Note: the PDK is modified. The flow below ran on ASAP7 with modified .lib files, in which the cells' delays, pin capacitances and power were randomly rescaled. The results are therefore not those of the original ASAP7. The other PDK files (.lef, .gds, wire RC) are unchanged.

$ cat src/rtl/if_id_pipe_skid_if.sv
// Handshake and decode-field bundle between instruction fetch, the IF/ID skid stage and decode.
// master = fetch/decode side, slave = the pipeline stage.
interface if_id_pipe_skid_if #(
  parameter int unsigned DATA_W = 32,
  parameter int unsigned PC_W   = 32,
  parameter int unsigned CNT_W  = 16
) ();
  logic                   if_valid;
  logic                   if_ready;
  logic [DATA_W-1:0]      DO;
  logic [PC_W-1:0]        PC_4;
  logic                   flush;
  logic                   id_ready;
  logic                   id_valid;
  logic [5:0]             opcode;
  logic [5:0]             funct;
  logic [25:0]            JUMP_ADDR;
  logic [4:0]             rs;
  logic [4:0]             rt;
  logic [4:0]             rd;
  logic [15:0]            imm;
  logic [PC_W-1:0]        pc_4;
  logic [PC_W+DATA_W-1:0] aux;
  logic [1:0]             occupancy;
  logic [CNT_W-1:0]       stall_cnt;

  modport master (
    output if_valid, DO, PC_4, flush, id_ready,
    input  if_ready, id_valid, opcode, funct, JUMP_ADDR, rs, rt, rd, imm,
           pc_4, aux, occupancy, stall_cnt
  );

  modport slave (
    input  if_valid, DO, PC_4, flush, id_ready,
    output if_ready, id_valid, opcode, funct, JUMP_ADDR, rs, rt, rd, imm,
           pc_4, aux, occupancy, stall_cnt
  );
endinterface

$ cat src/rtl/if_id_pipe_skid.sv
// IF/ID pipeline stage: valid/ready handshake with a main register plus one skid entry,
// synchronous flush, NOP output while empty and a saturating decode-stall counter.
module if_id_pipe_skid #(
  parameter int unsigned       DATA_W = 32,
  parameter int unsigned       PC_W   = 32,
  parameter logic [DATA_W-1:0] NOP    = '0,
  parameter int unsigned       CNT_W  = 16
) (
  input  logic             reloj,
  input  logic             resetIF_n,
  if_id_pipe_skid_if.slave bus
);

  // Encoding chosen so bit 0 is the main-valid flag and bit 1 the skid-valid flag.
  typedef enum logic [1:0] {
    EMPTY = 2'b00,
    ONE   = 2'b01,
    TWO   = 2'b11
  } state_e;

  state_e            state_q, state_d;
  logic [DATA_W-1:0] m_instr_q, m_instr_d;
  logic [PC_W-1:0]   m_pc_q, m_pc_d;
  logic [DATA_W-1:0] s_instr_q, s_instr_d;
  logic [PC_W-1:0]   s_pc_q, s_pc_d;
  logic [CNT_W-1:0]  stall_q, stall_d;
  logic [1:0]        occ_q, occ_d;

  logic              v_m, v_s, acc, pop;
  logic [DATA_W-1:0] head;
  logic [PC_W-1:0]   head_pc;

  assign v_m = (state_q != EMPTY);
  assign v_s = (state_q == TWO);
  assign acc = bus.if_valid & ~v_s;
  assign pop = v_m & bus.id_ready;

  always_comb begin
    state_d   = state_q;
    m_instr_d = m_instr_q;
    m_pc_d    = m_pc_q;
    s_instr_d = s_instr_q;
    s_pc_d    = s_pc_q;
    unique case (state_q)
      EMPTY: begin
        if (acc) begin
          m_instr_d = bus.DO;
          m_pc_d    = bus.PC_4;
          state_d   = ONE;
        end
      end
      ONE: begin
        if (acc && pop) begin
          m_instr_d = bus.DO;
          m_pc_d    = bus.PC_4;
        end else if (acc) begin
          s_instr_d = bus.DO;
          s_pc_d    = bus.PC_4;
          state_d   = TWO;
        end else if (pop) begin
          state_d   = EMPTY;
        end
      end
      TWO: begin
        if (pop) begin
          m_instr_d = s_instr_q;
          m_pc_d    = s_pc_q;
          s_instr_d = '0;
          s_pc_d    = '0;
          state_d   = ONE;
        end
      end
      default: state_d = EMPTY;
    endcase
    // Flush overrides every transition; payloads may still load, they are never shown.
    if (bus.flush) state_d = EMPTY;
  end

  always_comb begin
    stall_d = stall_q;
    if (v_m && !bus.id_ready && !bus.flush && (stall_q != '1))
      stall_d = stall_q + CNT_W'(1);
  end

  always_comb begin
    occ_d = 2'd0;
    unique case (state_d)
      EMPTY:   occ_d = 2'd0;
      ONE:     occ_d = 2'd1;
      TWO:     occ_d = 2'd2;
      default: occ_d = 2'd0;
    endcase
  end

  always_ff @(posedge reloj or negedge resetIF_n) begin
    if (!resetIF_n) begin
      state_q   <= EMPTY;
      m_instr_q <= '0;
      m_pc_q    <= '0;
      s_instr_q <= '0;
      s_pc_q    <= '0;
      stall_q   <= '0;
      occ_q     <= 2'd0;
    end else begin
      state_q   <= state_d;
      m_instr_q <= m_instr_d;
      m_pc_q    <= m_pc_d;
      s_instr_q <= s_instr_d;
      s_pc_q    <= s_pc_d;
      stall_q   <= stall_d;
      occ_q     <= occ_d;
    end
  end

  assign head    = v_m ? m_instr_q : NOP;
  assign head_pc = v_m ? m_pc_q : '0;

  assign bus.if_ready  = ~v_s;
  assign bus.id_valid  = v_m;
  assign bus.opcode    = head[31:26];
  assign bus.funct     = head[5:0];
  assign bus.JUMP_ADDR = head[25:0];
  assign bus.rs        = head[25:21];
  assign bus.rt        = head[20:16];
  assign bus.rd        = head[15:11];
  assign bus.imm       = head[15:0];
  assign bus.pc_4      = head_pc;
  assign bus.aux       = {head_pc, head};
  assign bus.occupancy = occ_q;
  assign bus.stall_cnt = stall_q;

endmodule

$ cat src/flat_wrapper.sv
// flat-port wrapper written by rule: the top's interface ports become plain ports
module if_id_pipe_skid_flat 
#(
  parameter int unsigned       DATA_W = 32,
  parameter int unsigned       PC_W   = 32,
  parameter logic [DATA_W-1:0] NOP    = '0,
  parameter int unsigned       CNT_W  = 16
)
  (reloj, resetIF_n, bus_if_valid, bus_DO, bus_PC_4, bus_flush, bus_id_ready, bus_if_ready, bus_id_valid, bus_opcode, bus_funct, bus_JUMP_ADDR, bus_rs, bus_rt, bus_rd, bus_imm, bus_pc_4, bus_aux, bus_occupancy, bus_stall_cnt);
  if_id_pipe_skid_if #(.DATA_W(DATA_W), .PC_W(PC_W), .CNT_W(CNT_W)) bus_i ();
  input  logic reloj;
  input  logic resetIF_n;
  input wire logic [$bits(bus_i.if_valid)-1:0] bus_if_valid;
  input wire logic [$bits(bus_i.DO)-1:0] bus_DO;
  input wire logic [$bits(bus_i.PC_4)-1:0] bus_PC_4;
  input wire logic [$bits(bus_i.flush)-1:0] bus_flush;
  input wire logic [$bits(bus_i.id_ready)-1:0] bus_id_ready;
  output wire logic [$bits(bus_i.if_ready)-1:0] bus_if_ready;
  output wire logic [$bits(bus_i.id_valid)-1:0] bus_id_valid;
  output wire logic [$bits(bus_i.opcode)-1:0] bus_opcode;
  output wire logic [$bits(bus_i.funct)-1:0] bus_funct;
  output wire logic [$bits(bus_i.JUMP_ADDR)-1:0] bus_JUMP_ADDR;
  output wire logic [$bits(bus_i.rs)-1:0] bus_rs;
  output wire logic [$bits(bus_i.rt)-1:0] bus_rt;
  output wire logic [$bits(bus_i.rd)-1:0] bus_rd;
  output wire logic [$bits(bus_i.imm)-1:0] bus_imm;
  output wire logic [$bits(bus_i.pc_4)-1:0] bus_pc_4;
  output wire logic [$bits(bus_i.aux)-1:0] bus_aux;
  output wire logic [$bits(bus_i.occupancy)-1:0] bus_occupancy;
  output wire logic [$bits(bus_i.stall_cnt)-1:0] bus_stall_cnt;
  assign bus_i.if_valid = bus_if_valid;
  assign bus_i.DO = bus_DO;
  assign bus_i.PC_4 = bus_PC_4;
  assign bus_i.flush = bus_flush;
  assign bus_i.id_ready = bus_id_ready;
  assign bus_if_ready = bus_i.if_ready;
  assign bus_id_valid = bus_i.id_valid;
  assign bus_opcode = bus_i.opcode;
  assign bus_funct = bus_i.funct;
  assign bus_JUMP_ADDR = bus_i.JUMP_ADDR;
  assign bus_rs = bus_i.rs;
  assign bus_rt = bus_i.rt;
  assign bus_rd = bus_i.rd;
  assign bus_imm = bus_i.imm;
  assign bus_pc_4 = bus_i.pc_4;
  assign bus_aux = bus_i.aux;
  assign bus_occupancy = bus_i.occupancy;
  assign bus_stall_cnt = bus_i.stall_cnt;
  if_id_pipe_skid #(.DATA_W(DATA_W), .PC_W(PC_W), .NOP(NOP), .CNT_W(CNT_W)) u_core (.reloj(reloj), .resetIF_n(resetIF_n), .bus(bus_i));
endmodule
$ cat config.mk
export PLATFORM = asap7
export DESIGN_NAME = if_id_pipe_skid_flat
export DESIGN_NICKNAME = d
export VERILOG_FILES = /design/src/rtl/if_id_pipe_skid_if.sv /design/src/rtl/if_id_pipe_skid.sv /design/src/flat_wrapper.sv
export SDC_FILE = /design/constraint.sdc
export NUM_CORES = 1
export LEC_CHECK = 0
export ABC_CLOCK_PERIOD_IN_PS = 510
export BUFFER_PORTS_ARGS = -buffer_cell BUFx2_ASAP7_75t_R
export CAP_MARGIN = 5
export CORE_UTILIZATION = 59
export CORNER = WC
export CTS_BUF_LIST = BUFx4_ASAP7_75t_R
export DETAILED_ROUTE_END_ITERATION = 6
export GPL_TIMING_DRIVEN = 0
export PLACE_DENSITY = 0.95
export SLEW_MARGIN = 15
export SYNTH_ARGS = -nofsm -noshare
export SYNTH_HDL_FRONTEND = slang
export SYNTH_SLANG_ARGS = --single-unit
export WC_NLDM_LIB_FILES = /design/modified/asap7sc7p5t_AO_RVT_SS_nldm_211120.lib /design/modified/asap7sc7p5t_INVBUF_RVT_SS_nldm_220122.lib /design/modified/asap7sc7p5t_OA_RVT_SS_nldm_211120.lib /design/modified/asap7sc7p5t_SIMPLE_RVT_SS_nldm_211120.lib /design/modified/asap7sc7p5t_SEQ_RVT_SS_nldm_220123.lib
$ cat constraint.sdc
# times in ps, capacitances in fF
create_clock -name reloj -period 510 [get_ports reloj]
set_clock_uncertainty 20 [all_clocks]
set_input_delay 0 -clock reloj [delete_from_list [all_inputs] [get_ports reloj]]
set_output_delay 0 -clock reloj [all_outputs]
set_load 1 [all_outputs]
$ cat asap7_excerpts/config.mk
# Some lines of asap7/config.mk
# A value set with ?= is a default, which the design's own settings replace.
export DONT_USE_CELLS          = *x1p*_ASAP7* *xp*_ASAP7*
export DONT_USE_CELLS          += SDF* ICG*
export PLACE_DENSITY ?= 0.60
export MIN_ROUTING_LAYER       ?= M2
export MIN_CLK_ROUTING_LAYER   ?= M4
export MAX_ROUTING_LAYER       ?= M7
$ cat asap7_excerpts/tech.lef
# Some lines of asap7/lef/asap7_tech_1x_201209.lef
LAYER M1
  TYPE ROUTING ;
  DIRECTION VERTICAL ;
  PITCH 0.036 ;
  WIDTH 0.018 ;
END M1
LAYER M2
  TYPE ROUTING ;
  DIRECTION HORIZONTAL ;
  WIDTH 0.018 ;
  PITCH 0.045 0.036 ;
END M2
LAYER M3
  TYPE ROUTING ;
  DIRECTION VERTICAL ;
  PITCH 0.036 ;
  WIDTH 0.018 ;
END M3
LAYER M4
  TYPE ROUTING ;
  DIRECTION HORIZONTAL ;
  PITCH 0.048 ;
  WIDTH 0.024 ;
END M4
LAYER M5
  TYPE ROUTING ;
  DIRECTION VERTICAL ;
  PITCH 0.048 ;
  WIDTH 0.024 ;
END M5
LAYER M6
  TYPE ROUTING ;
  DIRECTION HORIZONTAL ;
  PITCH 0.064 ;
  WIDTH 0.032 ;
END M6
LAYER M7
  TYPE ROUTING ;
  DIRECTION VERTICAL ;
  PITCH 0.064 ;
  WIDTH 0.032 ;
  TYPE ROUTING ;
  DIRECTION VERTICAL ;
END M7
# Some lines of asap7/lef/asap7sc7p5t_28_R_1x_220121a.lef
SITE asap7sc7p5t
  CLASS CORE ;
  SIZE 0.054 BY 0.270 ;
END asap7sc7p5t
$ cat asap7_excerpts/setRC.tcl
# Some lines of asap7/setRC.tcl
# Resistance in kohm and capacitance in fF, per um of wire. Final timing uses extracted values instead.
set_layer_rc -layer M2 -resistance 4.62311E-02 -capacitance 1.84542E-01
set_layer_rc -layer M3 -resistance 3.63251E-02 -capacitance 1.53955E-01
set_layer_rc -layer M4 -resistance 2.03083E-02 -capacitance 1.89434E-01
set_layer_rc -layer M5 -resistance 1.93005E-02 -capacitance 1.71593E-01
set_layer_rc -layer M6 -resistance 1.18619E-02 -capacitance 1.76146E-01
set_layer_rc -layer M7 -resistance 1.25311E-02 -capacitance 1.47030E-01
set_wire_rc -signal -resistance 3.23151E-02 -capacitance 1.73323E-01
set_wire_rc -clock -resistance 5.13971E-02 -capacitance 1.44549E-01
$ cat asap7_excerpts/modified/cells.lib
/* modified .lib (not the original values) */
/* An excerpt, not the whole library; the values are the modified ones that the flow read. Cells:
   for some kinds of gate, the type with the most instances after synthesis of run 1. Some cells of
   the worst setup path after synthesis of run 1 are included. Delay tables are given for some arcs
   of that path, cut to the rows and columns near its slews and loads. The other tables are samples,
   cut to their first index points. Units and nominal conditions, the same in each file, are given
   once. Other cells, attributes and tables are omitted. */
/* /design/modified/asap7sc7p5t_AO_RVT_SS_nldm_211120.lib (modified) */
library (asap7sc7p5t_AO_RVT_SS_nldm_211120) {
  delay_model : table_lookup;
  capacitive_load_unit (1,ff);
  leakage_power_unit : "1pW";
  time_unit : "1ps";
  voltage_unit : "1V";
  input_threshold_pct_fall : 50;
  input_threshold_pct_rise : 50;
  nom_voltage : 0.63;
  output_threshold_pct_fall : 50;
  output_threshold_pct_rise : 50;
  slew_lower_threshold_pct_fall : 10;
  slew_lower_threshold_pct_rise : 10;
  slew_upper_threshold_pct_fall : 90;
  slew_upper_threshold_pct_rise : 90;
  lu_table_template (delay_template_7x7_x1) {
    variable_1 : input_net_transition;
    variable_2 : total_output_net_capacitance;
  }
  power_lut_template (power_template_7x7_x1) {
    variable_1 : input_transition_time;
    variable_2 : total_output_net_capacitance;
  }
  cell (AOI21x1_ASAP7_75t_R) {
    area : 0.11664;
    leakage_power () {
      value : 2206.7;
    }
    pin (Y) {
      direction : output;
      function : "(!A1 * !B) + (!A2 * !B)";
      max_capacitance : 23.04;
      timing () {
        related_pin : "A1";
        timing_sense : negative_unate;
        timing_type : combinational;
        cell_rise (delay_template_7x7_x1) {
          index_1 ("5, 10, 20");
          index_2 ("0.36, 0.72, 1.44");
          values ( \
            "9.99693, 12.0372, 15.9657", \
            "10.9837, 13.0389, 17.0242", \
            "12.8512, 15.0067, 19.0131" \
          );
        }
      }
      internal_power () {
        related_pin : "B";
        when : "(!A1 * !A2)";
        rise_power (power_template_7x7_x1) {
          index_1 ("5, 10, 20");
          index_2 ("0.36, 0.72, 1.44");
          values ( \
            "0.325056, 0.329037, 0.332908", \
            "0.319454, 0.321565, 0.327044", \
            "0.312989, 0.315067, 0.317488" \
          );
        }
      }
    }
    pin (A1) {
      direction : input;
      capacitance : 0.792677;
      rise_capacitance : 0.786024;
      fall_capacitance : 0.792677;
    }
    pin (A2) {
      direction : input;
      capacitance : 0.681721;
      rise_capacitance : 0.681721;
      fall_capacitance : 0.679989;
    }
    pin (B) {
      direction : input;
      capacitance : 0.821089;
      rise_capacitance : 0.821089;
      fall_capacitance : 0.819465;
    }
  }
}
/* /design/modified/asap7sc7p5t_INVBUF_RVT_SS_nldm_220122.lib (modified) */
library (asap7sc7p5t_INVBUF_RVT_SS_nldm_211120) {
  lu_table_template (delay_template_7x7_x1) {
    variable_1 : input_net_transition;
    variable_2 : total_output_net_capacitance;
  }
  power_lut_template (power_template_7x7_x1) {
    variable_1 : input_transition_time;
    variable_2 : total_output_net_capacitance;
  }
  cell (BUFx2_ASAP7_75t_R) {
    area : 0.0729;
    leakage_power () {
      value : 1904.76;
    }
    pin (Y) {
      direction : output;
      function : "A";
      max_capacitance : 92.16;
      timing () {
        related_pin : "A";
        timing_sense : positive_unate;
        timing_type : combinational;
        cell_rise (delay_template_7x7_x1) {
          index_1 ("5, 10, 20");
          index_2 ("1.44, 2.88, 5.76");
          values ( \
            "16.8409, 20.4963, 27.1621", \
            "18.1499, 21.8217, 28.4189", \
            "20.6289, 24.2676, 30.9395" \
          );
        }
      }
      internal_power () {
        related_pin : "A";
        rise_power (power_template_7x7_x1) {
          index_1 ("5, 10, 20");
          index_2 ("1.44, 2.88, 5.76");
          values ( \
            "0.202662, 0.211893, 0.219117", \
            "0.199861, 0.208782, 0.216083", \
            "0.193696, 0.201256, 0.208964" \
          );
        }
      }
    }
    pin (A) {
      direction : input;
      capacitance : 0.400135;
      rise_capacitance : 0.400135;
      fall_capacitance : 0.400036;
    }
  }
  cell (INVx1_ASAP7_75t_R) {
    area : 0.04374;
    leakage_power () {
      value : 777.874;
    }
    pin (Y) {
      direction : output;
      function : "!A";
      max_capacitance : 46.08;
      timing () {
        related_pin : "A";
        timing_sense : negative_unate;
        timing_type : combinational;
        cell_rise (delay_template_7x7_x1) {
          index_1 ("5, 10, 20");
          index_2 ("0.72, 1.44, 2.88");
          values ( \
            "8.34627, 12.2836, 20.0581", \
            "9.83262, 13.7971, 21.5805", \
            "12.7764, 16.8242, 24.6251" \
          );
        }
      }
    }
    pin (A) {
      direction : input;
      capacitance : 0.515102;
      rise_capacitance : 0.515102;
      fall_capacitance : 0.51452;
    }
  }
}
/* /design/modified/asap7sc7p5t_OA_RVT_SS_nldm_211120.lib (modified) */
library (asap7sc7p5t_OA_RVT_SS_nldm_211120) {
  lu_table_template (delay_template_7x7_x1) {
    variable_1 : input_net_transition;
    variable_2 : total_output_net_capacitance;
  }
  cell (OA211x2_ASAP7_75t_R) {
    area : 0.11664;
    leakage_power () {
      value : 1616.2;
    }
    pin (Y) {
      direction : output;
      function : "(A1 * B * C) + (A2 * B * C)";
      max_capacitance : 92.16;
      timing () {
        related_pin : "A1";
        timing_sense : positive_unate;
        timing_type : combinational;
        cell_rise (delay_template_7x7_x1) {
          index_1 ("5, 10, 20");
          index_2 ("1.44, 2.88");
          values ( \
            "22.7003, 26.615", \
            "23.5328, 27.4379", \
            "25.3096, 29.2261" \
          );
        }
      }
    }
    pin (A1) {
      direction : input;
      capacitance : 0.461568;
      rise_capacitance : 0.459055;
      fall_capacitance : 0.461568;
    }
    pin (A2) {
      direction : input;
      capacitance : 0.491031;
      rise_capacitance : 0.491031;
      fall_capacitance : 0.490572;
    }
    pin (B) {
      direction : input;
      capacitance : 0.372241;
      rise_capacitance : 0.372241;
      fall_capacitance : 0.367134;
    }
    pin (C) {
      direction : input;
      capacitance : 0.382659;
      rise_capacitance : 0.382659;
      fall_capacitance : 0.375634;
    }
  }
}
/* /design/modified/asap7sc7p5t_SIMPLE_RVT_SS_nldm_211120.lib (modified) */
library (asap7sc7p5t_SIMPLE_RVT_SS_nldm_211120) {
  lu_table_template (delay_template_7x7_x1) {
    variable_1 : input_net_transition;
    variable_2 : total_output_net_capacitance;
  }
  cell (AND2x2_ASAP7_75t_R) {
    area : 0.08748;
    leakage_power () {
      value : 1761.6;
    }
    pin (Y) {
      direction : output;
      function : "(A * B)";
      max_capacitance : 92.16;
      timing () {
        related_pin : "A";
        timing_sense : positive_unate;
        timing_type : combinational;
        cell_rise (delay_template_7x7_x1) {
          index_1 ("5, 10");
          index_2 ("1.44, 2.88, 5.76");
          values ( \
            "22.6653, 27.2099, 35.2144", \
            "23.8074, 28.3498, 36.3599" \
          );
        }
      }
    }
    pin (A) {
      direction : input;
      capacitance : 0.340097;
      rise_capacitance : 0.340097;
      fall_capacitance : 0.332237;
    }
    pin (B) {
      direction : input;
      capacitance : 0.372695;
      rise_capacitance : 0.372315;
      fall_capacitance : 0.372695;
    }
  }
  cell (NAND2x1_ASAP7_75t_R) {
    area : 0.08748;
    leakage_power () {
      value : 1162.69;
    }
    pin (Y) {
      direction : output;
      function : "(!A) + (!B)";
      max_capacitance : 46.08;
    }
    pin (A) {
      direction : input;
      capacitance : 0.850907;
      rise_capacitance : 0.850907;
      fall_capacitance : 0.821026;
    }
    pin (B) {
      direction : input;
      capacitance : 0.850488;
      rise_capacitance : 0.850404;
      fall_capacitance : 0.850488;
    }
  }
  cell (NAND2x2_ASAP7_75t_R) {
    area : 0.1458;
    pin (Y) {
      direction : output;
      function : "(!A) + (!B)";
      max_capacitance : 92.16;
      timing () {
        related_pin : "B";
        timing_sense : negative_unate;
        timing_type : combinational;
        cell_rise (delay_template_7x7_x1) {
          index_1 ("10, 20, 40");
          index_2 ("1.44, 2.88");
          values ( \
            "14.8021, 19.9554", \
            "18.4147, 23.3958", \
            "24.1996, 30.7606" \
          );
        }
      }
    }
    pin (A) {
      direction : input;
      capacitance : 1.64792;
      rise_capacitance : 1.64792;
      fall_capacitance : 1.5919;
    }
    pin (B) {
      direction : input;
      capacitance : 1.75807;
      rise_capacitance : 1.75807;
      fall_capacitance : 1.75595;
    }
  }
  cell (NOR2x1_ASAP7_75t_R) {
    area : 0.08748;
    leakage_power () {
      value : 933.246;
    }
    pin (Y) {
      direction : output;
      function : "(!A * !B)";
      max_capacitance : 46.08;
      timing () {
        related_pin : "A";
        timing_sense : negative_unate;
        timing_type : combinational;
        cell_rise (delay_template_7x7_x1) {
          index_1 ("5, 10, 20");
          index_2 ("0.72, 1.44");
          values ( \
            "11.9924, 15.9915", \
            "13.396, 17.4248", \
            "15.8259, 19.8847" \
          );
        }
      }
    }
    pin (A) {
      direction : input;
      capacitance : 0.770968;
      rise_capacitance : 0.748735;
      fall_capacitance : 0.770968;
    }
    pin (B) {
      direction : input;
      capacitance : 0.783636;
      rise_capacitance : 0.783636;
      fall_capacitance : 0.782223;
    }
  }
  cell (OR3x1_ASAP7_75t_R) {
    area : 0.08748;
    leakage_power () {
      value : 925.34;
    }
    pin (Y) {
      direction : output;
      function : "(A) + (B) + (C)";
      max_capacitance : 46.08;
      timing () {
        related_pin : "B";
        timing_sense : positive_unate;
        timing_type : combinational;
        cell_fall (delay_template_7x7_x1) {
          index_1 ("10, 20, 40, 80");
          index_2 ("1.44, 2.88, 5.76");
          values ( \
            "31.3805, 37.1555, 47.0778", \
            "32.7292, 38.5074, 48.4326", \
            "35.5241, 41.2777, 51.2134", \
            "40.4656, 46.4252, 56.4429" \
          );
        }
      }
      timing () {
        related_pin : "C";
        timing_sense : positive_unate;
        timing_type : combinational;
        cell_fall (delay_template_7x7_x1) {
          index_1 ("10, 20, 40, 80");
          index_2 ("1.44, 2.88");
          values ( \
            "31.8801, 37.6712", \
            "33.1589, 38.9371", \
            "35.5046, 41.263", \
            "39.4187, 45.3172" \
          );
        }
      }
    }
    pin (A) {
      direction : input;
      capacitance : 0.642539;
      rise_capacitance : 0.642539;
      fall_capacitance : 0.641674;
    }
    pin (B) {
      direction : input;
      capacitance : 0.597757;
      rise_capacitance : 0.590042;
      fall_capacitance : 0.597757;
    }
    pin (C) {
      direction : input;
      capacitance : 0.598366;
      rise_capacitance : 0.587913;
      fall_capacitance : 0.598366;
    }
  }
  cell (OR4x1_ASAP7_75t_R) {
    area : 0.10206;
    pin (Y) {
      direction : output;
      function : "(A) + (B) + (C) + (D)";
      max_capacitance : 46.08;
      timing () {
        related_pin : "B";
        timing_sense : positive_unate;
        timing_type : combinational;
        cell_fall (delay_template_7x7_x1) {
          index_1 ("20, 40");
          index_2 ("0.72, 1.44, 2.88");
          values ( \
            "35.9975, 40.045, 46.5017", \
            "38.5576, 42.5974, 49.0696" \
          );
        }
      }
    }
    pin (A) {
      direction : input;
      capacitance : 0.648166;
      rise_capacitance : 0.648166;
      fall_capacitance : 0.644869;
    }
    pin (B) {
      direction : input;
      capacitance : 0.59656;
      rise_capacitance : 0.589073;
      fall_capacitance : 0.59656;
    }
    pin (C) {
      direction : input;
      capacitance : 0.591848;
      rise_capacitance : 0.582598;
      fall_capacitance : 0.591848;
    }
    pin (D) {
      direction : input;
      capacitance : 0.614187;
      rise_capacitance : 0.60289;
      fall_capacitance : 0.614187;
    }
  }
  cell (TIEHIx1_ASAP7_75t_R) {
    area : 0.04374;
    leakage_power () {
      value : 1.18495;
    }
    pin (H) {
      direction : output;
      function : "1";
    }
  }
  cell (XNOR2x2_ASAP7_75t_R) {
    area : 0.16038;
    leakage_power () {
      value : 2623.97;
    }
    pin (Y) {
      direction : output;
      function : "(A * B) + (!A * !B)";
      max_capacitance : 92.16;
      timing () {
        related_pin : "A";
        timing_sense : positive_unate;
        timing_type : combinational;
        when : "B";
        cell_rise (delay_template_7x7_x1) {
          index_1 ("5, 10");
          index_2 ("1.44, 2.88, 5.76");
          values ( \
            "19.9801, 23.6674, 30.0384", \
            "20.8092, 24.4979, 30.8696" \
          );
        }
      }
    }
    pin (A) {
      direction : input;
      capacitance : 0.84806;
      rise_capacitance : 0.847294;
      fall_capacitance : 0.84806;
    }
    pin (B) {
      direction : input;
      capacitance : 0.807264;
      rise_capacitance : 0.807264;
      fall_capacitance : 0.727229;
    }
  }
}
/* /design/modified/asap7sc7p5t_SEQ_RVT_SS_nldm_220123.lib (modified) */
library (asap7sc7p5t_SEQ_RVT_SS_nldm_220123) {
  lu_table_template (delay_template_7x7) {
    variable_1 : input_net_transition;
    variable_2 : total_output_net_capacitance;
  }
  power_lut_template (passive_power_template_7x1) {
    variable_1 : input_transition_time;
  }
  cell (DFFASRHQNx1_ASAP7_75t_R) {
    area : 0.37908;
    leakage_power () {
      value : 2482.72;
    }
    pin (QN) {
      direction : output;
      function : "IQN";
      max_capacitance : 46.08;
      timing () {
        related_pin : "CLK";
        timing_sense : non_unate;
        timing_type : rising_edge;
        cell_fall (delay_template_7x7) {
          index_1 ("5, 10");
          index_2 ("1.44, 2.88");
          values ( \
            "93.2863, 108.05", \
            "95.2137, 109.98" \
          );
        }
      }
    }
    pin (CLK) {
      direction : input;
      capacitance : 0.381904;
      rise_capacitance : 0.381904;
      fall_capacitance : 0.381388;
      internal_power () {
        when : "(!D * !RESETN * !SETN * !QN)";
        rise_power (passive_power_template_7x1) {
          index_1 ("5, 10");
          values ( \
            "0.290807, 0.288654" \
          );
        }
      }
    }
    pin (D) {
      direction : input;
      capacitance : 0.464474;
      rise_capacitance : 0.464474;
      fall_capacitance : 0.45909;
    }
    pin (RESETN) {
      direction : input;
      capacitance : 0.619542;
      rise_capacitance : 0.619542;
      fall_capacitance : 0.616938;
    }
    pin (SETN) {
      direction : input;
      capacitance : 0.903241;
      rise_capacitance : 0.903241;
      fall_capacitance : 0.902792;
    }
    ff (IQN,IQNN) {
      clear : "!SETN";
      clocked_on : "CLK";
      next_state : "!D";
      preset : "!RESETN";
    }
  }
}
The following results are with the modified .lib, not the original.
Use of the excerpt's cells after synthesis of run 1
Cells by type
  DFFASRHQNx1: count 147, total area 55.725 um^2
  BUFx2: count 144, total area 10.498 um^2
  AOI21x1: count 135, total area 15.746 um^2
  NOR2x1: count 72, total area 6.299 um^2
  AND2x2: count 66, total area 5.774 um^2
  NAND2x1: count 66, total area 5.774 um^2
  OA211x2: count 65, total area 7.582 um^2
  INVx1: count 21, total area 0.919 um^2
  OR3x1: count 8, total area 0.700 um^2
  XNOR2x2: count 6, total area 0.962 um^2
  OR4x1: count 5, total area 0.510 um^2
  NAND2x2: count 1, total area 0.146 um^2
  TIEHIx1: count 1, total area 0.044 um^2
  types not in the excerpt (13): count 33, total area 3.616 um^2
  total: count 770, total area 114.293 um^2

Worst setup path after synthesis of run 1, arc by arc
Ideal clock, no wire load.
Launch
  path kind: register -> register
  launch clock arrival: 0.0 ps
Arcs
  DFFASRHQNx1: timing arc CLK -> QN, edge in and out rise -> fall, input slew 0.0 ps, fanout 3, load 2.42 fF, arc delay 101.4 ps
  OR3x1: timing arc B -> Y, edge in and out fall -> fall, input slew 57.5 ps, fanout 4, load 2.74 fF, arc delay 42.9 ps
  OR4x1: timing arc B -> Y, edge in and out fall -> fall, input slew 25.0 ps, fanout 4, load 2.83 fF, arc delay 46.9 ps
  OR3x1: timing arc B -> Y, edge in and out fall -> fall, input slew 28.3 ps, fanout 4, load 2.64 fF, arc delay 38.7 ps
  OR3x1: timing arc C -> Y, edge in and out fall -> fall, input slew 24.1 ps, fanout 1, load 1.76 fF, arc delay 34.9 ps
  NAND2x2: timing arc B -> Y, edge in and out fall -> rise, input slew 19.2 ps, fanout 1, load 0.46 fF, arc delay 14.7 ps
End of the path
  arrival: 279.6 ps
  data required time: 450.2 ps
  path slack: 170.6 ps

The following results are with the modified .lib, not the original.
==> flow_summary.ini, run 1 <==
[timing]
setup_tns_ps = 0
period_share_pct = 80.33
tightest_slew_ps = 110.6
final-setup-viol-count = 0
layout_min_cycle_time_ps = 409.7
slew_headroom_pct = 65.43
rsz0062_at_grt = false
hold_viol = 0
slew_violations = 0
fin_hold_ws_ps = 2.071
clock.fmax_mhz = 2441

[worst_setup_path]
required_ps = 490
crit_arrival_ps = 390
end_kind = primary output
worstSetupPathType = reg2out
critPathMaxFanout = 10
critPathLaunchType = flop

[drt]
via_count = 10754
m2_length_um = 903
drtPass1Iterations = 4
wl_per_cell_um = 2.084
antenna_left = 0
drc = 0
wl_m3_um = 1865
vias_per_cell = 6.573
wl_m4_um = 476
drt_iter0_markers = 279
finalWirelength_um = 3409

[global_routing]
grt.overflow.total = 0
grt_pass1_wl_um = 4789
grt_usage_pct = 14.76
grt_max_degree = 67
grt_pass1_vias = 9847

[layout]
final_cells = 1636
antennaDiodeCount = 0
nets = 1592
syn_to_final_growth_pct = 48.63
drive_above_1_share_pct = 59.91

[floorplan]
die_h_um = 15.92
io_pins = 254
dieWidth_um = 15.92
start_util_pct = 59.81
die_area_um2 = 253.4
core_um2 = 191.1
row_count = 51

[place]
dp_hpwl_um = 1913
place_congestion = 0.5699
dpl.cell_count = 1272
portBuffers = 252

[power]
ir_drop_uv = 2402
powerDensity_mw_per_mm2 = 5707
total_power_mw = 0.9694
leakagePower_nw = 1646

[run]
drv_cap = 0

[clocking]
ctsResizeCount = 0
cts_buffers = 17
cts.sinks = 147
tritoncts = built
cts_buffer_depth = 2
insertion_delay_ps = 69
path_clk_slew_ps = 23
clockRootBuffer = BUFx4
htreeDepth = 4

[yosys]
ys_seq_area_share_pct = 48.76
synth_cell_types = 26
synth_cells = 770
ys_warn_count = 1
syn_area_um2 = 114.3
ys_ff_latch = 147
syn_area_per_cell_um2 = 0.1484

[worst_hold_path]
worst_hold_path_type = in2reg

[status]
outcome = complete, no violations
synth_stat cells, drive strengths merged:
master | count | area [µm²]
AND2 | 66 | 5.774
AND3 | 2 | 0.1750
AND4 | 2 | 0.2041
AO21 | 4 | 0.3499
AO211 | 1 | 0.2333
AOI21 | 135 | 15.75
BUF | 154 | 11.46
DFFASRHQN | 147 | 55.72
INV | 22 | 0.9769
NAND2 | 67 | 5.919
NOR2 | 72 | 6.299
NOR3 | 2 | 0.3208
OA21 | 2 | 0.2041
OA211 | 65 | 7.582
OAI22 | 1 | 0.1458
OR2 | 5 | 0.4374
OR3 | 8 | 0.6998
OR4 | 5 | 0.5103
TIEHI | 1 | 0.04374
XNOR2 | 9 | 1.487
cell families (layout without fill, tap and decap cells):
kind of cell,Yosys count,count (layout),synth area share [%]
buffers and inverters,176,794,10.88
and+or+nand+nor,229,229,17.80
DFF,147,147,48.76
other,1,147,0.03827
xor gates and xnor gates,9,9,1.301
AOI/OAI and AO/OA,208,208,21.23
placed cells by master, fill, tap and decap left out, drive strengths merged:
cell type	synthesis	final
AND4	2	2
OR4	5	5
NAND2	67	67
AO21	4	4
OA211	65	65
OR3	8	8
OA21	2	2
NOR2	72	72
DFFASRHQN	147	147
INV	22	35
XNOR2	9	9
AND2	66	66
OR2	5	5
AOI21	135	135
BUF	154	759
AO211	1	1
AND3	2	2
NOR3	2	2
TIEHI	1	147
OAI22	1	1
per-layer routing:
| metal | GRT usage, % | vias up | part of all wire, % |
|---|---|---|---|
| M3 | 33.05 | 1126 | 55 |
| M5 | 4.292 | 0 | 4.8 |
| M2 | 30.10 | 5640 | 26 |
| M7 | 0 | - | 0 |
| M1 | - | 3797 | - |
| M6 | 0 | 0 | 0 |
| M4 | 4.449 | 191 | 14 |
worst max-delay path, stage by stage, from the launching register on:
cell,delay (ps)
DFFASRHQNx1,87
BUFx6f,25
AND2x2,29
BUFx2,44
BUFx2,52
NOR2x1,33
BUFx2,26
BUFx2,20
final timing paths:
path                                    from                  endpoint  slack, ps  cells after the start
hold / removal                  bus_PC_4[17]         u_core.s_pc_q[17]          2                      7
hold reg to reg            u_core.m_pc_q[13]         u_core.m_pc_q[13]         61                      1
min in group asynchronous          resetIF_n      u_core.m_instr_q[28]         19                      9
setup reg to reg           u_core.state_q[0]      u_core.m_instr_q[25]        137                      8
setup / recovery           u_core.state_q[0]               bus_aux[20]        100                      7
max in group asynchronous          resetIF_n  u_core.bus.stall_cnt[12]        348                     10
area by class of cell:
cell class / instances / area [µm²]
clock inverter: 13 / 1.079
fill: 626 / 21.23
buffer: 154 / 11.46
sequential: 147 / 55.72
multi-input combinational: 446 / 46.09
tap: 102 / 2.974
timing repair buffer: 588 / 43.40
tie: 147 / 6.430
inverter: 22 / 0.9769
clock buffer: 17 / 1.735
metrics by stage:
stage	setup WS, ps	util, %	instance area, µm²
global placement	158.9	74.32	142.0
detailed placement	154.7	74.68	142.7
global route	94.43	88.89	169.9
finish	100.3	88.89	169.9
CTS	119.2	86.14	164.6
floorplan	170.6	-	120.7
what timing repair did:
item | 4_1_cts | 5_1_grt
hold endpoints to repair | 286 | 114
setup buffers | 0 | 0
hold buffers | 262 | 72
registers in the layout, indices dropped and copies added (netlist names):
name,count
u_core.m_instr_q,32
u_core.m_pc_q,32
u_core.s_instr_q,32
u_core.s_pc_q,32
u_core.bus.stall_cnt,16
u_core.bus.occupancy,2
u_core.state_q,1
report_power, final:
part | switching [mW] | internal [mW] | leakage [nW]
clock | 0.0918 | 0.0820 | 47.0
combinational | 0.114 | 0.223 | 1360
sequential | 0.0330 | 0.424 | 243
No activity file was read; power rests on OpenSTA's default activity.
==> inputs of run 2 (changes only) <==
--- a/config.mk
+++ b/config.mk
@@ -5,15 +5,15 @@
 export SDC_FILE = /design/constraint.sdc
 export NUM_CORES = 1
 export LEC_CHECK = 0
-export ABC_CLOCK_PERIOD_IN_PS = 510
+export ABC_CLOCK_PERIOD_IN_PS = 380
 export BUFFER_PORTS_ARGS = -buffer_cell BUFx2_ASAP7_75t_R
 export CAP_MARGIN = 5
-export CORE_UTILIZATION = 59
+export CORE_UTILIZATION = 55
 export CORNER = WC
 export CTS_BUF_LIST = BUFx4_ASAP7_75t_R
 export DETAILED_ROUTE_END_ITERATION = 6
 export GPL_TIMING_DRIVEN = 0
-export PLACE_DENSITY = 0.95
+export PLACE_DENSITY = 0.91
 export SLEW_MARGIN = 15
 export SYNTH_ARGS = -nofsm -noshare
 export SYNTH_HDL_FRONTEND = slang
==> constraint.sdc (replaced) <==
# times in ps, capacitances in fF
create_clock -name reloj -period 380 [get_ports reloj]
set_clock_uncertainty 20 [all_clocks]
set_input_delay 0 -clock reloj [delete_from_list [all_inputs] [get_ports reloj]]
set_output_delay 0 -clock reloj [all_outputs]
set_load 1 [all_outputs]
The following results are with the modified .lib, not the original.
==> flow_summary.ini, run 2 (synthesis results as in run 1) <==
[power]
powerDensity_mw_per_mm2 = 7660
total_power_mw = 1.311
leakagePower_nw = 1666
ir_drop_uv = 3665

[timing]
rsz0062_at_grt = false
period_share_pct = 96.52
slew_violations = 0
clock.fmax_mhz = 2726
layout_min_cycle_time_ps = 366.8
setup_tns_ps = 0
layout_setup_ws_ps = 13.21
slew_headroom_pct = 26.33
final-setup-viol-count = 0
hold_viol = 0
tightest_slew_ps = 235.7

[floorplan]
io_pins = 254
dieWidth_um = 16.42
core_um2 = 205.5
die_area_um2 = 269.5
die_h_um = 16.42
start_util_pct = 55.60
row_count = 53

[global_routing]
grt_max_degree = 65
m2_usage_pct = 27.40
gr-usage-m4_pct = 4.120
busiest_layer = M3
grt_pass1_wl_um = 4621
grt_pass1_vias = 9694
grt_util_m3_pct = 29.55
grt_usage_pct = 13.27
grt.overflow.total = 0

[place]
dp_hpwl_um = 1907
place_congestion = 0.5756
post-place-ws_ps = 26.81
place_area_um2 = 142.8
portBuffers = 252

[drt]
finalWirelength_um = 3228
drt_iter0_markers = 235
wl_per_cell_um = 1.961
vias_per_cell = 6.423
drc = 0
drtPass1Iterations = 5
antenna_left = 0
via_count = 10573

[layout]
antennaDiodeCount = 0
nets = 1597
design_area_um2 = 171.2
drive_above_1_share_pct = 60.45
fillers = 752
layout_common_cells = BUFx2, DFFASRHQNx1, TIEHIx1, AOI21x1
regArea_um2 = 55.72
final_common_cell = BUFx2
syn_to_final_growth_pct = 49.76
multi_input_area_um2 = 46.44

[clocking]
clockRootBuffer = BUFx4
insertion_delay_ps = 71
htreeDepth = 4
tritoncts = built
cts_buffers = 17
cts.sinks = 147
cts_buffer_depth = 2
path_clk_slew_ps = 28

[worst_setup_path]
crit_arrival_ps = 347
slowest_stage = DFFASRHQNx1
required_ps = 360
end_kind = primary output
worstSetupPathType = reg2out
crit_path_max_incr_delay_ps = 94
critPathTopFamily = buffers and inverters
critPathLaunchType = flop
crit_buf_inv = 5
critPathMaxFanout = 10
crit_path_cell_trace = BUFx6f > AND2x2 > BUFx4f > BUFx4f > NOR2x1 > BUFx2 > BUFx2

[run]
drv_cap = 0

[worst_hold_path]
worst_hold_path_type = in2reg

[status]
outcome = complete, no violations
run 2: cell types whose count changed in the layout (fill, tap and decap cells not counted):
| cell | delta |
|---|---|
| BUFx3 | +1 |
| NOR2x1 | -6 |
| BUFx4f | +3 |
| NOR2x2 | +6 |
| BUFx6f | +2 |
| BUFx4 | +2 |
| INVx6 | -1 |
| INVx5 | +2 |
| INVx2 | -2 |
| BUFx2 | -1 |
run 2: area by class of cell:
class                      instances  area share, %
clock inverter                    12         0.6133
tap                              106          1.806
tie                              147          3.756
clock buffer                      19          1.133
buffer                           154          6.865
inverter                          22         0.5707
multi-input combinational        446          27.13
sequential                       147          32.56
timing repair buffer             593          25.57
run 2: timing repair:
action                     in CTS  in global routing
hold buffers                  263                 76
setup endpoints to repair      66                 86
setup buffers                   0                  0
hold endpoints to repair      287                139
resized for setup               5                 14
run 2: routing by layer:
layer | share of wire (%) | routed length, µm
M2 | 28 | 899
M3 | 54 | 1747
M4 | 13 | 432
M5 | 4.6 | 149
M6 | 0 | 0
M7 | 0 | 0
run 2: final timing paths:
| check | to | cells after the start | from | slack [ps] |
|---|---|---|---|---|
| worst max-delay path | bus_rs[1] | 7 | u_core.state_q[0] | 13 |
| worst min-delay path | u_core.s_instr_q[23] | 7 | bus_id_ready | 3 |
| worst max register to register | u_core.m_instr_q[8] | 8 | u_core.state_q[0] | 15 |
| worst min register to register | u_core.m_instr_q[7] | 1 | u_core.m_instr_q[7] | 60 |
| max in group asynchronous | u_core.s_pc_q[30] | 7 | resetIF_n | 198 |
| min in group asynchronous | u_core.m_instr_q[29] | 6 | resetIF_n | 5 |
run 2: power by group:
| group | internal [mW] | leakage, nW | switching [mW] | total, mW |
|---|---|---|---|---|
| registers | 0.569 | 243 | 0.0434 | 0.613 |
| logic | 0.302 | 1370 | 0.150 | 0.454 |
| clock network | 0.121 | 50.3 | 0.124 | 0.245 |
run 2: stage by stage:
stage | util, % | hold slack [ps] | cells
finish | 83.27 | 3.459 | 1646
global route | 83.27 | 1.302 | 1646
CTS | 80.31 | -57.07 | 1570
detailed placement | 69.49 | -11.99 | 1276
global placement | 69.15 | -7.516 | 1274
floorplan | - | -49.38 | 916
run 2: worst reg2reg max path, stage by stage, from the launching register on:
cell,delay [ps]
DFFASRHQNx1,88
BUFx6f,25
OR2x2,20
BUFx2,34
BUFx2,49
NAND2x1,24
BUFx2,25
OA211x2,32
AOI21x1,16
==> inputs of run 3 (changes only) <==
--- a/config.mk
+++ b/config.mk
@@ -5,10 +5,11 @@
 export SDC_FILE = /design/constraint.sdc
 export NUM_CORES = 1
 export LEC_CHECK = 0
+export ABC_AREA = 1
 export ABC_CLOCK_PERIOD_IN_PS = 380
 export BUFFER_PORTS_ARGS = -buffer_cell BUFx2_ASAP7_75t_R
 export CAP_MARGIN = 5
-export CORE_UTILIZATION = 55
+export CORE_UTILIZATION = 56
 export CORNER = WC
 export CTS_BUF_LIST = BUFx4_ASAP7_75t_R
 export DETAILED_ROUTE_END_ITERATION = 6
The following results are with the modified .lib, not the original.
==> flow_summary.ini, run 3 <==
[status]
outcome = complete, no violations

[layout]
nets = 1798
fin_util_pct = 78.59
antennaDiodeCount = 0
final_common_cell = BUFx2
syn_to_final_growth_pct = 37.05
layout_common_cells = BUFx2, AO21x1, NOR2x1, DFFASRHQNx1, TIEHIx1
design_area_um2 = 182.9
fillers = 960
drive_above_1_share_pct = 51.21
final_cells = 1854

[drt]
wl_m3_um = 1854
antenna_left = 0
via_count = 11412
finalWirelength_um = 3415
drt_iter0_markers = 207
drc = 0
m2_length_um = 1004
top_layer = M5
wl_m4_um = 364
vias_per_cell = 6.155
drtPass1Iterations = 4
wl_per_cell_um = 1.842

[yosys]
synth_area_leaders = DFFASRHQNx1, BUFx2, AO21x1
synth_cells = 1073
synth_comb_area_leader = simple AND/OR/NAND/NOR gates
synth_compound_area_share_pct = 14.95
synth_common_cells = BUFx2, AO21x1, NOR2x1
synth-xor-area-share_pct = 1.442
ys_async_sr_fraction_pct = 100.0
synth_most_common_cell = BUFx2
synth_fa_ha_area_share_pct = 0
syn_area_per_cell_um2 = 0.1244
synth_cell_types = 25
syn_area_um2 = 133.4
ys_warn_count = 1
ys_seq_area_share_pct = 41.76
synthSimpleGateAreaFrac_pct = 21.56
synth_area_leader_cell = DFFASRHQNx1
synth_top_area_share_pct = 41.76
ys_ff_latch = 147
ys.flop_type = DFFASRHQNx1

[global_routing]
grt.overflow.total = 0
grt_max_degree = 62
grt_usage_pct = 13.60
grt_pass1_wl_um = 5338
grt_pass1_vias = 11027

[worst_setup_path]
end_kind = flop
worstSetupPathType = reg2reg
required_ps = 402
r2r-end = u_core.s_pc_q[13]
critPathLaunchType = flop
crit_arrival_ps = 394
rr_worst_depth = 9
r2r-start = u_core.state_q[0]
critPathMaxFanout = 10
r2r_slack_ps = 8

[power]
total_power_mw = 1.274
powerDensity_mw_per_mm2 = 6969
leakagePower_nw = 2035
ir_drop_uv = 4879

[floorplan]
dieWidth_um = 17.44
row_count = 56
io_pins = 254
die_area_um2 = 304.0
core_um2 = 232.7
start_util_pct = 57.34
die_h_um = 17.44

[clocking]
cts.sinks = 147
cts_buffers = 17
htreeDepth = 4
tritoncts = built
clockRootBuffer = BUFx4
insertion_delay_ps = 71
path_clk_slew_ps = 27
cts_buffer_depth = 2

[timing]
period_share_pct = 97.76
layout_setup_ws_ps = 8.494
tightest_slew_ps = 146.5
clock.fmax_mhz = 2692
slew_violations = 0
slew_headroom_pct = 54.23
layout_min_cycle_time_ps = 371.5
setup_tns_ps = 0
hold_viol = 0
fin_hold_ws_ps = 2.581
final-setup-viol-count = 0

[worst_hold_path]
hold_start = bus_DO[5]
whs_endpoint = u_core.m_instr_q[5]
worst_hold_path_type = in2reg
min_delay_path_depth = 7

[place]
portBuffers = 253
place_area_um2 = 162.2
dpl.cell_count = 1586
dp_hpwl_um = 2211
post-place-ws_ps = -5.178
place_congestion = 0.5543

[run]
drv_cap = 0
run 3: changes by cell type after synthesis, sizes merged, moves of 9 or more:
cell | previous run | this run
AOI21 | 135 | 3
OA211 | 65 | 1
BUF | 154 | 284
AO21 | 4 | 173
AND2 | 66 | 48
XOR2 | 0 | 12
INV | 22 | 91
XNOR2 | 9 | 0
OAI21 | 0 | 34
NOR2 | 72 | 174
AND3 | 2 | 49
NAND2 | 67 | 35
run 3: power by group:
group / switching (mW) / leakage, nW / internal, mW / total, mW
Sequential: 0.0415 / 210 / 0.514 / 0.556
Combinational: 0.148 / 1770 / 0.320 / 0.471
Clock: 0.132 / 53.2 / 0.116 / 0.248
run 3: kinds of logic after synthesis:
kind of cell	Yosys count
AND/OR/NAND/NOR	324
AO/OA/AOI/OAI	214
XOR/XNOR	12
buffers and inverters	375
other	1
flip-flops	147
run 3: metal layers:
metal / vias to the layer above / track usage, %
M5: 0 / 4.787
M7: - / 0
M1: 4290 / -
M6: 0 / 0
M2: 5956 / 27.24
M3: 938 / 30.67
M4: 228 / 3.360
run 3: worst max-delay path, stage by stage, from the launching register on:
cell,delay (ps)
DFFASRHQNx1,88
BUFx3,25
BUFx3,22
AO21x1,30
NOR2x1,26
BUFx6f,27
BUFx2,31
AND3x1,33
AO21x1,21
BUFx2,18
run 3: area by class of cell:
type | instances | area (µm²) | share of cell area, %
Clock buffer | 17 | 1.735 | 0.9487
Inverter | 91 | 4.053 | 2.216
Buffer | 284 | 23.15 | 12.66
Timing Repair inverter | 1 | 0.05832 | 0.03189
Sequential cell | 147 | 55.72 | 30.47
Tap cell | 112 | 3.266 | 1.786
Tie cell | 147 | 6.430 | 3.516
Timing Repair Buffer | 490 | 36.39 | 19.90
Multi-Input combinational cell | 550 | 50.69 | 27.72
Clock inverter | 15 | 1.371 | 0.7494
run 3: timing repair:
item                                    4_1_cts  5_1_grt
endpoints found under the setup margin      216      162
pin swaps                                     1        2
gates cloned                                  0        1
setup buffers                                 2        7
hold buffers                                222        4
gates resized for setup                       4        6
endpoints found under the hold margin       292        4
run 3: worst max path at each step:
stage | to | depth (start not counted) | startpoint
after detailed placement | bus_funct[0] | 6 | u_core.state_q[0]
after floorplan | u_core.m_pc_q[25] | 9 | u_core.state_q[0]
after global placement | bus_aux[0] | 6 | u_core.state_q[0]
after global routing | bus_pc_4[12] | 7 | u_core.bus.occupancy[1]
final | u_core.s_pc_q[13] | 9 | u_core.state_q[0]
after CTS | bus_aux[4] | 7 | u_core.bus.occupancy[1]
